## config.mk

```make
export PLATFORM = ihp-sg13g2
export DESIGN_NAME = decode_stage
export DESIGN_NICKNAME = d
export VERILOG_FILES = /design/src/rtl/mips_pkg.sv /design/src/rtl/decode_stage_regfile.sv /design/src/rtl/decode_stage.sv
export SDC_FILE = /design/constraint.sdc
export NUM_CORES = 2
export LEC_CHECK = 0
export BUFFER_PORTS_ARGS = -buffer_cell sg13g2_buf_4
export CORE_ASPECT_RATIO = 1.5
export CORE_MARGIN = 30
export CORE_UTILIZATION = 55
export DETAILED_ROUTE_END_ITERATION = 10
export GPL_TIMING_DRIVEN = 1
export MAX_ROUTING_LAYER = Metal4
export PLACE_DENSITY_LB_ADDON = 0.08
export SYNTH_ARGS = -nofsm -noshare
export SYNTH_HDL_FRONTEND = slang
export SYNTH_SLANG_ARGS = --single-unit
```

## constraint.sdc

```tcl
create_clock -name clock -period 51.4 [get_ports clock]
set_input_delay 10.28 -clock clock [delete_from_list [all_inputs] [get_ports clock]]
set_output_delay 10.28 -clock clock [all_outputs]
set_load 0.02 [all_outputs]
```

## src/rtl/mips_pkg.sv

```systemverilog
// Shared MIPS definitions: opcode/funct codes, instruction field slices,
// decode FSM state type and the decode control bundle with its decoder.
// Bit numbering is big-endian: bit 0 is the MSB of every word.
package mips_pkg;

    localparam int unsigned XLEN     = 32;
    localparam int unsigned REG_AW   = 5;
    localparam int unsigned NUM_REGS = 32;
    localparam int unsigned CNT_W    = 3;

    // Field slices of a 32-bit instruction word (first..last, MSB first)
    localparam int unsigned OPC_FIRST   = 0;
    localparam int unsigned OPC_LAST    = 5;
    localparam int unsigned RS_FIRST    = 6;
    localparam int unsigned RS_LAST     = 10;
    localparam int unsigned RT_FIRST    = 11;
    localparam int unsigned RT_LAST     = 15;
    localparam int unsigned RD_FIRST    = 16;
    localparam int unsigned RD_LAST     = 20;
    localparam int unsigned FUNCT_FIRST = 26;
    localparam int unsigned FUNCT_LAST  = 31;
    localparam int unsigned IMM_FIRST   = 16;
    localparam int unsigned IMM_LAST    = 31;

    localparam logic [0:5] OP_RTYPE  = 6'h00;
    localparam logic [0:5] OP_REGIMM = 6'h01;
    localparam logic [0:5] OP_J      = 6'h02;
    localparam logic [0:5] OP_JAL    = 6'h03;
    localparam logic [0:5] OP_BEQ    = 6'h04;
    localparam logic [0:5] OP_BNE    = 6'h05;
    localparam logic [0:5] OP_BLEZ   = 6'h06;
    localparam logic [0:5] OP_BGTZ   = 6'h07;
    localparam logic [0:5] OP_ADDI   = 6'h08;
    localparam logic [0:5] OP_ANDI   = 6'h0C;
    localparam logic [0:5] OP_ORI    = 6'h0D;
    localparam logic [0:5] OP_XORI   = 6'h0E;
    localparam logic [0:5] OP_LUI    = 6'h0F;
    localparam logic [0:5] OP_LB     = 6'h20;
    localparam logic [0:5] OP_LW     = 6'h23;
    localparam logic [0:5] OP_LHU    = 6'h25;
    localparam logic [0:5] OP_SB     = 6'h28;
    localparam logic [0:5] OP_SW     = 6'h2B;

    localparam logic [0:5] FN_JR     = 6'h08;

    typedef enum logic [0:0] {
        ST_RUN    = 1'b0,
        ST_HAZARD = 1'b1
    } dec_state_e;

    typedef struct packed {
        logic [0:31] imm_ext;
        logic [0:4]  rd_dest;
        logic        reg_wren;
        logic        mem_read;
        logic        mem_wren;
        logic        uses_rt;
    } dec_ctrl_t;

    // Pure decode of one instruction word into execute-side control.
    function automatic dec_ctrl_t decode_ctrl(input logic [0:31] insn);
        dec_ctrl_t  d;
        logic [0:5] op;
        logic [0:5] fn;
        logic [0:15] imm;
        logic       is_load;
        logic       is_store;
        logic       is_branch;
        logic       is_ialu;
        logic       is_jr;
        op        = insn[OPC_FIRST:OPC_LAST];
        fn        = insn[FUNCT_FIRST:FUNCT_LAST];
        imm       = insn[IMM_FIRST:IMM_LAST];
        is_load   = (op >= OP_LB) && (op <= OP_LHU);
        is_store  = (op >= OP_SB) && (op <= OP_SW);
        is_branch = (op == OP_REGIMM) || ((op >= OP_BEQ) && (op <= OP_BGTZ));
        is_ialu   = (op >= OP_ADDI) && (op <= OP_LUI);
        is_jr     = (op == OP_RTYPE) && (fn == FN_JR);
        d = '0;
        case (op)
            OP_ANDI, OP_ORI, OP_XORI: d.imm_ext = {16'h0000, imm};
            OP_LUI:                   d.imm_ext = {imm, 16'h0000};
            default:                  d.imm_ext = {{16{imm[0]}}, imm};
        endcase
        if (op == OP_RTYPE) begin
            d.rd_dest = insn[RD_FIRST:RD_LAST];
        end else if (is_ialu || is_load) begin
            d.rd_dest = insn[RT_FIRST:RT_LAST];
        end else if (op == OP_JAL) begin
            d.rd_dest = 5'd31;
        end
        // Stores, branches and J leave rd_dest at 0, so only JR needs an explicit kill
        d.reg_wren = (d.rd_dest != 5'd0) && !is_jr;
        d.mem_read = is_load;
        d.mem_wren = is_store;
        d.uses_rt  = (op == OP_RTYPE) || is_store || is_branch;
        return d;
    endfunction

endpackage

```

## src/rtl/decode_stage_regfile.sv

```systemverilog
// regfile: 32x32 register file, two asynchronous read ports, one synchronous
// write port, asynchronous active-high reset. r0 reads 0 and ignores writes.
// Optional same-cycle write-to-read forwarding when DECODE_BYPASS_EN is defined;
// otherwise reads return the pre-write contents.
// Ports: clock, reset; rd_addr_a/rd_addr_b -> rd_data_a_c/rd_data_b_c;
//        wr_en, wr_addr, wr_data.
module regfile
    import mips_pkg::*;
(
    input  logic        clock,
    input  logic        reset,
    input  logic [0:4]  rd_addr_a,
    input  logic [0:4]  rd_addr_b,
    output logic [0:31] rd_data_a_c,
    output logic [0:31] rd_data_b_c,
    input  logic        wr_en,
    input  logic [0:4]  wr_addr,
    input  logic [0:31] wr_data
);

    logic [0:31] mem_q [NUM_REGS];
    logic [0:31] mem_d [NUM_REGS];

    // Next-state of the array: single write, r0 never written
    always_comb begin
        mem_d = mem_q;
        if (wr_en && (wr_addr != 5'd0)) begin
            mem_d[wr_addr] = wr_data;
        end
    end

    always_ff @(posedge clock or posedge reset) begin
        if (reset) begin
            mem_q <= '{default: '0};
        end else begin
            mem_q <= mem_d;
        end
    end

    // Read port A
    always_comb begin
        rd_data_a_c = '0;
        if (rd_addr_a != 5'd0) begin
            rd_data_a_c = mem_q[rd_addr_a];
`ifdef DECODE_BYPASS_EN
            if (wr_en && (wr_addr == rd_addr_a)) begin
                rd_data_a_c = wr_data;
            end
`endif
        end
    end

    // Read port B
    always_comb begin
        rd_data_b_c = '0;
        if (rd_addr_b != 5'd0) begin
            rd_data_b_c = mem_q[rd_addr_b];
`ifdef DECODE_BYPASS_EN
            if (wr_en && (wr_addr == rd_addr_b)) begin
                rd_data_b_c = wr_data;
            end
`endif
        end
    end

endmodule

```

## src/rtl/decode_stage.sv

```systemverilog
// decode_stage: MIPS decode. Splits the fetched word into fields, reads the
// register file, extends the immediate, picks the destination and registers
// everything toward execute. Detects load-use hazards, inserts
// LOAD_USE_STALLS bubbles and holds fetch via stall_fetch (combinational).
// Optional macro DECODE_BYPASS_EN: same-cycle writeback forwarding into rs/rt.
// Ports: clock, reset (async, active-high); insn_decode, pc, insn_valid, flush
//        from fetch/execute; wb_wren, wb_rd, wb_data from writeback;
//        stall_fetch to fetch; valid_execute, pc_execute, insn_execute,
//        rs_data, rt_data, imm_ext, rd_dest, reg_wren, mem_read, mem_wren to execute.
module decode_stage
    import mips_pkg::*;
#(
    parameter int unsigned LOAD_USE_STALLS = 1
) (
    input  logic        clock,
    input  logic        reset,
    input  logic [0:31] insn_decode,
    input  logic [0:31] pc,
    input  logic        insn_valid,
    input  logic        flush,
    input  logic        wb_wren,
    input  logic [0:4]  wb_rd,
    input  logic [0:31] wb_data,
    output logic        stall_fetch,
    output logic        valid_execute,
    output logic [0:31] pc_execute,
    output logic [0:31] insn_execute,
    output logic [0:31] rs_data,
    output logic [0:31] rt_data,
    output logic [0:31] imm_ext,
    output logic [0:4]  rd_dest,
    output logic        reg_wren,
    output logic        mem_read,
    output logic        mem_wren
);

    logic [0:4]  rs_c;
    logic [0:4]  rt_c;
    logic [0:31] rs_val_c;
    logic [0:31] rt_val_c;
    dec_ctrl_t   ctrl_c;
    logic        detect_c;
    logic        issue_c;

    dec_state_e       state_q,     state_d;
    logic [CNT_W-1:0] stall_cnt_q, stall_cnt_d;

    logic        valid_q,    valid_d;
    logic [0:31] pc_q,       pc_d;
    logic [0:31] insn_q,     insn_d;
    logic [0:31] rs_data_q,  rs_data_d;
    logic [0:31] rt_data_q,  rt_data_d;
    logic [0:31] imm_q,      imm_d;
    logic [0:4]  rd_dest_q,  rd_dest_d;
    logic        reg_wren_q, reg_wren_d;
    logic        mem_read_q, mem_read_d;
    logic        mem_wren_q, mem_wren_d;

    assign rs_c   = insn_decode[RS_FIRST:RS_LAST];
    assign rt_c   = insn_decode[RT_FIRST:RT_LAST];
    assign ctrl_c = decode_ctrl(insn_decode);

    regfile u_regfile (
        .clock       (clock),
        .reset       (reset),
        .rd_addr_a   (rs_c),
        .rd_addr_b   (rt_c),
        .rd_data_a_c (rs_val_c),
        .rd_data_b_c (rt_val_c),
        .wr_en       (wb_wren),
        .wr_addr     (wb_rd),
        .wr_data     (wb_data)
    );

    // Load in execute whose destination feeds the instruction now in decode
    assign detect_c = (state_q == ST_RUN) && valid_q && mem_read_q &&
                      (rd_dest_q != 5'd0) && insn_valid &&
                      ((rd_dest_q == rs_c) || (ctrl_c.uses_rt && (rd_dest_q == rt_c)));

    assign stall_fetch = !flush && ((state_q == ST_HAZARD) || detect_c);

    // A real instruction moves to execute only in RUN with no hazard and no flush
    assign issue_c = !flush && (state_q == ST_RUN) && !detect_c && insn_valid;

    // Hazard FSM next state; the first bubble is issued from RUN itself
    always_comb begin
        state_d     = state_q;
        stall_cnt_d = stall_cnt_q;
        if (flush) begin
            state_d     = ST_RUN;
            stall_cnt_d = '0;
        end else begin
            case (state_q)
                ST_RUN: begin
                    if (detect_c && (LOAD_USE_STALLS > 1)) begin
                        state_d     = ST_HAZARD;
                        stall_cnt_d = CNT_W'(LOAD_USE_STALLS - 1);
                    end
                end
                ST_HAZARD: begin
                    stall_cnt_d = CNT_W'(stall_cnt_q - CNT_W'(1));
                    if (stall_cnt_q == CNT_W'(1)) begin
                        state_d = ST_RUN;
                    end
                end
                default: begin
                    state_d     = ST_RUN;
                    stall_cnt_d = '0;
                end
            endcase
        end
    end

    always_ff @(posedge clock or posedge reset) begin
        if (reset) begin
            state_q     <= ST_RUN;
            stall_cnt_q <= '0;
        end else begin
            state_q     <= state_d;
            stall_cnt_q <= stall_cnt_d;
        end
    end

    // Execute-side payload: bubbles clear valid/control and hold the rest
    always_comb begin
        valid_d    = 1'b0;
        reg_wren_d = 1'b0;
        mem_read_d = 1'b0;
        mem_wren_d = 1'b0;
        pc_d       = pc_q;
        insn_d     = insn_q;
        rs_data_d  = rs_data_q;
        rt_data_d  = rt_data_q;
        imm_d      = imm_q;
        rd_dest_d  = rd_dest_q;
        if (issue_c) begin
            valid_d    = 1'b1;
            reg_wren_d = ctrl_c.reg_wren;
            mem_read_d = ctrl_c.mem_read;
            mem_wren_d = ctrl_c.mem_wren;
            pc_d       = pc;
            insn_d     = insn_decode;
            rs_data_d  = rs_val_c;
            rt_data_d  = rt_val_c;
            imm_d      = ctrl_c.imm_ext;
            rd_dest_d  = ctrl_c.rd_dest;
        end
    end

    always_ff @(posedge clock or posedge reset) begin
        if (reset) begin
            valid_q    <= 1'b0;
            reg_wren_q <= 1'b0;
            mem_read_q <= 1'b0;
            mem_wren_q <= 1'b0;
            pc_q       <= '0;
            insn_q     <= '0;
            rs_data_q  <= '0;
            rt_data_q  <= '0;
            imm_q      <= '0;
            rd_dest_q  <= '0;
        end else begin
            valid_q    <= valid_d;
            reg_wren_q <= reg_wren_d;
            mem_read_q <= mem_read_d;
            mem_wren_q <= mem_wren_d;
            pc_q       <= pc_d;
            insn_q     <= insn_d;
            rs_data_q  <= rs_data_d;
            rt_data_q  <= rt_data_d;
            imm_q      <= imm_d;
            rd_dest_q  <= rd_dest_d;
        end
    end

    assign valid_execute = valid_q;
    assign pc_execute    = pc_q;
    assign insn_execute  = insn_q;
    assign rs_data       = rs_data_q;
    assign rt_data       = rt_data_q;
    assign imm_ext       = imm_q;
    assign rd_dest       = rd_dest_q;
    assign reg_wren      = reg_wren_q;
    assign mem_read      = mem_read_q;
    assign mem_wren      = mem_wren_q;

endmodule

```

Word-level counts from Yosys, hierarchy flattened
Cells that the tools add are included.
- register bits: 1197
- output and inout port bits: 170
- add/subtract/negate cells: 1
- $lt $le $gt $ge: 12
- eq/ne operators: 10
- muxes and demuxes: 24
- bitwise operators: 4
- reductions and logical operators: 35
- operator list (kind ; number):
    $bwmux W1024 ; 1
    $bmux W32 S5 ; 2
    $mux W32 ; 7
    $demux W32 S5 ; 1
    $pmux W32 S2 ; 1
    $eq A6 B4 Y1 const B ; 5
    $ge A6 B6 Y1 const B ; 5
    $reduce_bool A5 Y1 ; 5
    $logic_and A1 B1 Y1 ; 18
    $not A5 Y6 ; 3
    $mux W5 ; 3
    $le A6 B6 Y1 const B ; 2
    $eq A5 B5 Y1 ; 2
    $mux W1 ; 7
    $eq A6 B1 Y1 const B ; 1
    $eq A6 B2 Y1 const B ; 1
    $ge A6 B3 Y1 const B ; 1
    $ge A6 B4 Y1 const B ; 1
    $le A6 B3 Y1 const B ; 1
    $le A6 B4 Y1 const B ; 1
    $logic_not A6 Y1 ; 1
    $logic_or A1 B1 Y1 ; 6
    $lt A6 B1 Y1 const B ; 1
    $mux W3 ; 2
    6 further kinds ; 8

Depth between registers and ports, before layout
- depth after elaboration: 11
- depth in mapped cells: 11
- gate-level depth less buffers: 7

Cells and area by module
A second synthesis with hierarchy kept.
- cells, all modules: 4086
- area total of the unflattened synthesis: 113811.2 um^2
- by module, submodules not included (module ; instances ; cells an instance ; area an instance (um^2) ; seq. area each (um^2)):
    regfile ; 1 ; 3614 ; 100484.5 ; 48596.9
    decode_stage ; 1 ; 472 ; 13326.7 ; 8475.1

Least setup slack after synthesis
OpenSTA, ideal clock, no wires.
- kind: in2out
- start: input port insn_decode[11] (netlist bit)
- end: output port stall_fetch
- arrival: 11.003 ns
- data required time: 41.120 ns
- path slack: 30.117 ns
- stages on the path: 7
- buffers on the path: 1
- cell sequence: buf_8 > xor2_1 > nor4_2 > nand4_1 > a21oi_2 > nor2_1 > nor2_1
- longest elaborated chain between the ends: 6
- ends and longest elaborated chain (element ; RTL line ; RTL):
    start, declared ; decode_stage.sv:17 ; input logic [0:31] insn_decode,
    $eq A5 B5 Y1 ; decode_stage.sv:78 ; ((rd_dest_q == rs_c) || (ctrl_c.uses_rt && (rd_dest_q == rt_c)));
    $logic_and A1 B1 Y1 ; decode_stage.sv:78 ;
    $logic_or A1 B1 Y1 ; decode_stage.sv:78 ;
    $logic_and A1 B1 Y1 ; decode_stage.sv:77 ; (rd_dest_q != 5'd0) && insn_valid &&
    $logic_or A1 B1 Y1 ; decode_stage.sv:80 ; assign stall_fetch = !flush && ((state_q == ST_HAZARD) || detect_c);
    $logic_and A1 B1 Y1 ; decode_stage.sv:80 ;
    end, declared ; decode_stage.sv:24 ; output logic stall_fetch,
No other way between the ends.

Worst setup path in the final report
Same ends and word-level chain as after synthesis.

==> results.json <==
{
  "dpl-instance-area_sq_um": 115000,
  "ir_worst_vdd_mv": 0.461,
  "n_antenna_cell": 0,
  "pin_count": 276,
  "hpwlAfterDp_mm": 202,
  "synth_xor_area_frac": 0.00170,
  "reg2reg_setup_slack_ns": 48.80,
  "clockRootBuffer": "buf_16",
  "min_to": "imm_ext[22]",
  "cts_tree": "done",
  "holdPathStages": 1,
  "cts_max_path_buffers": 4,
  "p_comb_frac": 0.130,
  "synth_comb_area_leader": "multiplexers",
  "p_leak_nw": 5830,
  "ys.flop_type": "dfrbpq_1",
  "ant_nets": 0,
  "yosysMostFrequentCell": "mux2_1",
  "nFillCells": 9031,
  "synth-compound-area-share": 0.0353,
  "setup_ws_ns": 30.00,
  "slew_headroom": 0.484,
  "core_area_sq_um": 201000,
  "violations": "fanout limit",
  "fp-row-count": 145,
  "route.detailed.drc": 0,
  "drv_fanout": 1,
  "critical_path_class": "input pin to primary output",
  "outcome": "finished with violations",
  "syn_inst": 4238,
  "syn2layout_area_growth_pct": 11.8,
  "path_max_fanout": 8,
  "drv_slew": 0,
  "vias": 39799,
  "antenna_found_initial": 1,
  "portBuffers": 275,
  "fin_area_sq_um": 124000,
  "yosysSeqAreaShare": 0.513,
  "synth.area.top_cells": "dfrbpq_1 51%, mux2_1 23%, mux4_1 14%, buf_2 1.6%, a22oi_1 1.4%",
  "power.share.clock": 0.318,
  "setup-violations-final": 0,
  "drtIter0Drc": 2862,
  "fin_crit_sh": 0.416,
  "synth_fp_nets": 4344,
  "synth_area_per_cell_sq_um": 26.3,
  "cts_hold_buf": 0,
  "min_from": "imm_ext[22]",
  "r2r-start": "rd_dest[2]",
  "clk_latency_ns": 0.43,
  "routed_wirelength_mm": 270,
  "floorplan.initialDensity": 0.553,
  "maxCapViolations": 0,
  "drive_gt1_frac": 0.100,
  "ys_ff_latch": 1165,
  "track_usage": 0.181,
  "drtPass1Iterations": 5,
  "p_sw_w": 0.000521,
  "die_h_microns": 611,
  "pre_cts_slack_ns": 29.98,
  "grt_max_degree": 17,
  "synth_largest_area_cell": "dfrbpq_1",
  "globalplace.congestion": 0.682,
  "route.detailed.wl_per_inst_microns": 54.6,
  "die-area_sq_um": 261000,
  "crit_path_end_kind": "primary output",
  "p_int_w": 0.00227,
  "yosysWarnings": 1,
  "yosys.area_share.simple": 0.0263,
  "synth.distinct_cells": 38,
  "final_net_count": 5043,
  "grt_pass1_wl_mm": 381,
  "cp.arrival_ns": 11.12,
  "synth.top_cells.by_count": "1380 x mux2_1, 1165 x dfrbpq_1, 421 x mux4_1",
  "swShare": 0.187,
  "fmaxAchievable_ghz": 0.0467,
  "start_kind": "input pin",
  "synthMuxAreaShare": 0.369,
  "synth_area_sq_um": 111000,
  "tightest_slew_ns": 1.29,
  "min_path_type": "register to register",
  "fin_crit_ns": 21.40,
  "p_seq_frac": 0.553,
  "num_tap_cells": 0,
  "r2r_cells": 12,
  "skew_ns": 0.0181,
  "gr-total-overflow": 0,
  "numCtsBuffers": 195,
  "vias_per_cell": 8.04,
  "cp.required_ns": 41.12,
  "cts_max_level": 5,
  "die_x_microns": 427,
  "yosysTopAreaCellShare": 0.513,
  "cts_resized": 0,
  "p_per_area_nw_per_um2": 22.5,
  "hold_viol": 0,
  "clk_pin_slew_ns": 0.02,
  "timing.setup.tns_ns": 0,
  "timing.rr.end": "rs_data[17]",
  "first_global_vias": 41394,
  "cts_setup_buffers": 0,
  "cts.sinks": 1165,
  "rsz0062_at_grt": "false"
}
## power by group through the flow
stage / clock network, W / registers (W) / logic, W
6_report: 0.000888 / 0.00154 / 0.000362
5_1_grt: 0.000917 / 0.00156 / 0.000387
4_1_cts: 0.000883 / 0.00154 / 0.000363
3_5_place_dp: 0 / 0.00155 / 0.000360
3_3_place_gp: 0 / 0.00155 / 0.000358
2_1_floorplan: 0 / 0.00163 / 0.000256
## placed cells by master, fill, tap and decap left out, types with 14 or more instances in the layout
master	synthesis	layout
a21o_1	17	17
a21oi_1	44	44
a221oi_1	61	61
a22oi_1	146	146
and2_1	17	17
buf_1	183	746
buf_16	16	209
buf_4	104	275
dfrbpq_1	1165	1165
inv_1	32	32
mux2_1	1380	1380
mux4_1	421	421
nand2_1	100	100
nand2b_1	64	64
nor2_1	63	63
nor2b_1	48	48
nor3_1	14	14
o21ai_1	91	91
## metal layers
layer,wire length (microns),up-vias,GRT usage
Metal1,-,18744,-
Metal2,138000,19967,0.322
Metal3,121000,1088,0.208
Metal4,10900,0,0.00585
Metal5,0,-,-
## worst max-delay path by stage
stage	from	to	slack, ns	cells after the start
finish	insn_decode[11]	stall_fetch	30.00	8
global placement	insn_decode[11]	stall_fetch	29.90	8
global route	insn_decode[11]	stall_fetch	29.92	8
floorplan	reset	imm_ext[0]	21.42	1
CTS	insn_decode[11]	stall_fetch	29.97	8
detailed placement	insn_decode[11]	stall_fetch	29.98	8
## state kept, by name (all words and copies together), names as in the netlist, 3 cells and up
signal           cells
rs_data             32
u_regfile.mem_q    992
rd_dest              5
insn_execute        32
pc_execute          32
imm_ext             32
rt_data             32
stall_cnt_q          3
## per-stage QoR
step	power [W]	hold slack, ns	cells	util
5_1_grt	0.00286	0.325	4950	0.619
3_5_place_dp	0.00191	0.312	4740	0.571
2_1_floorplan	0.00189	0.298	4238	-
6_report	0.00279	0.317	4950	0.619
4_1_cts	0.00279	0.320	4950	0.619
3_3_place_gp	0.00190	0.311	4740	0.571
## cell families after synthesis
kind of cell           Yosys count
buffers and inverters          553
XOR/XNOR                        13
flip-flops                    1165
multiplexers                  1802
AO/OA/AOI/OAI                  360
AND/OR/NAND/NOR                345
## layout make-up
cell class,count,area (sq um),share of cell area
multi-input combinational,2520,48100,0.387
inverter,34,200,0.00161
timing repair buffer,1021,9410,0.0757
sequential,1165,57100,0.459
clock buffer,210,9500,0.0764
## critical path, stage by stage
cell     delay [ns]
buf_4          0.09
xor2_1         0.11
nor4_2         0.15
nand4_1        0.17
a21oi_2        0.10
nor2_1         0.05
nor2_1         0.06
buf_4          0.11
Note: power is estimated with default switching activity, not from simulation.
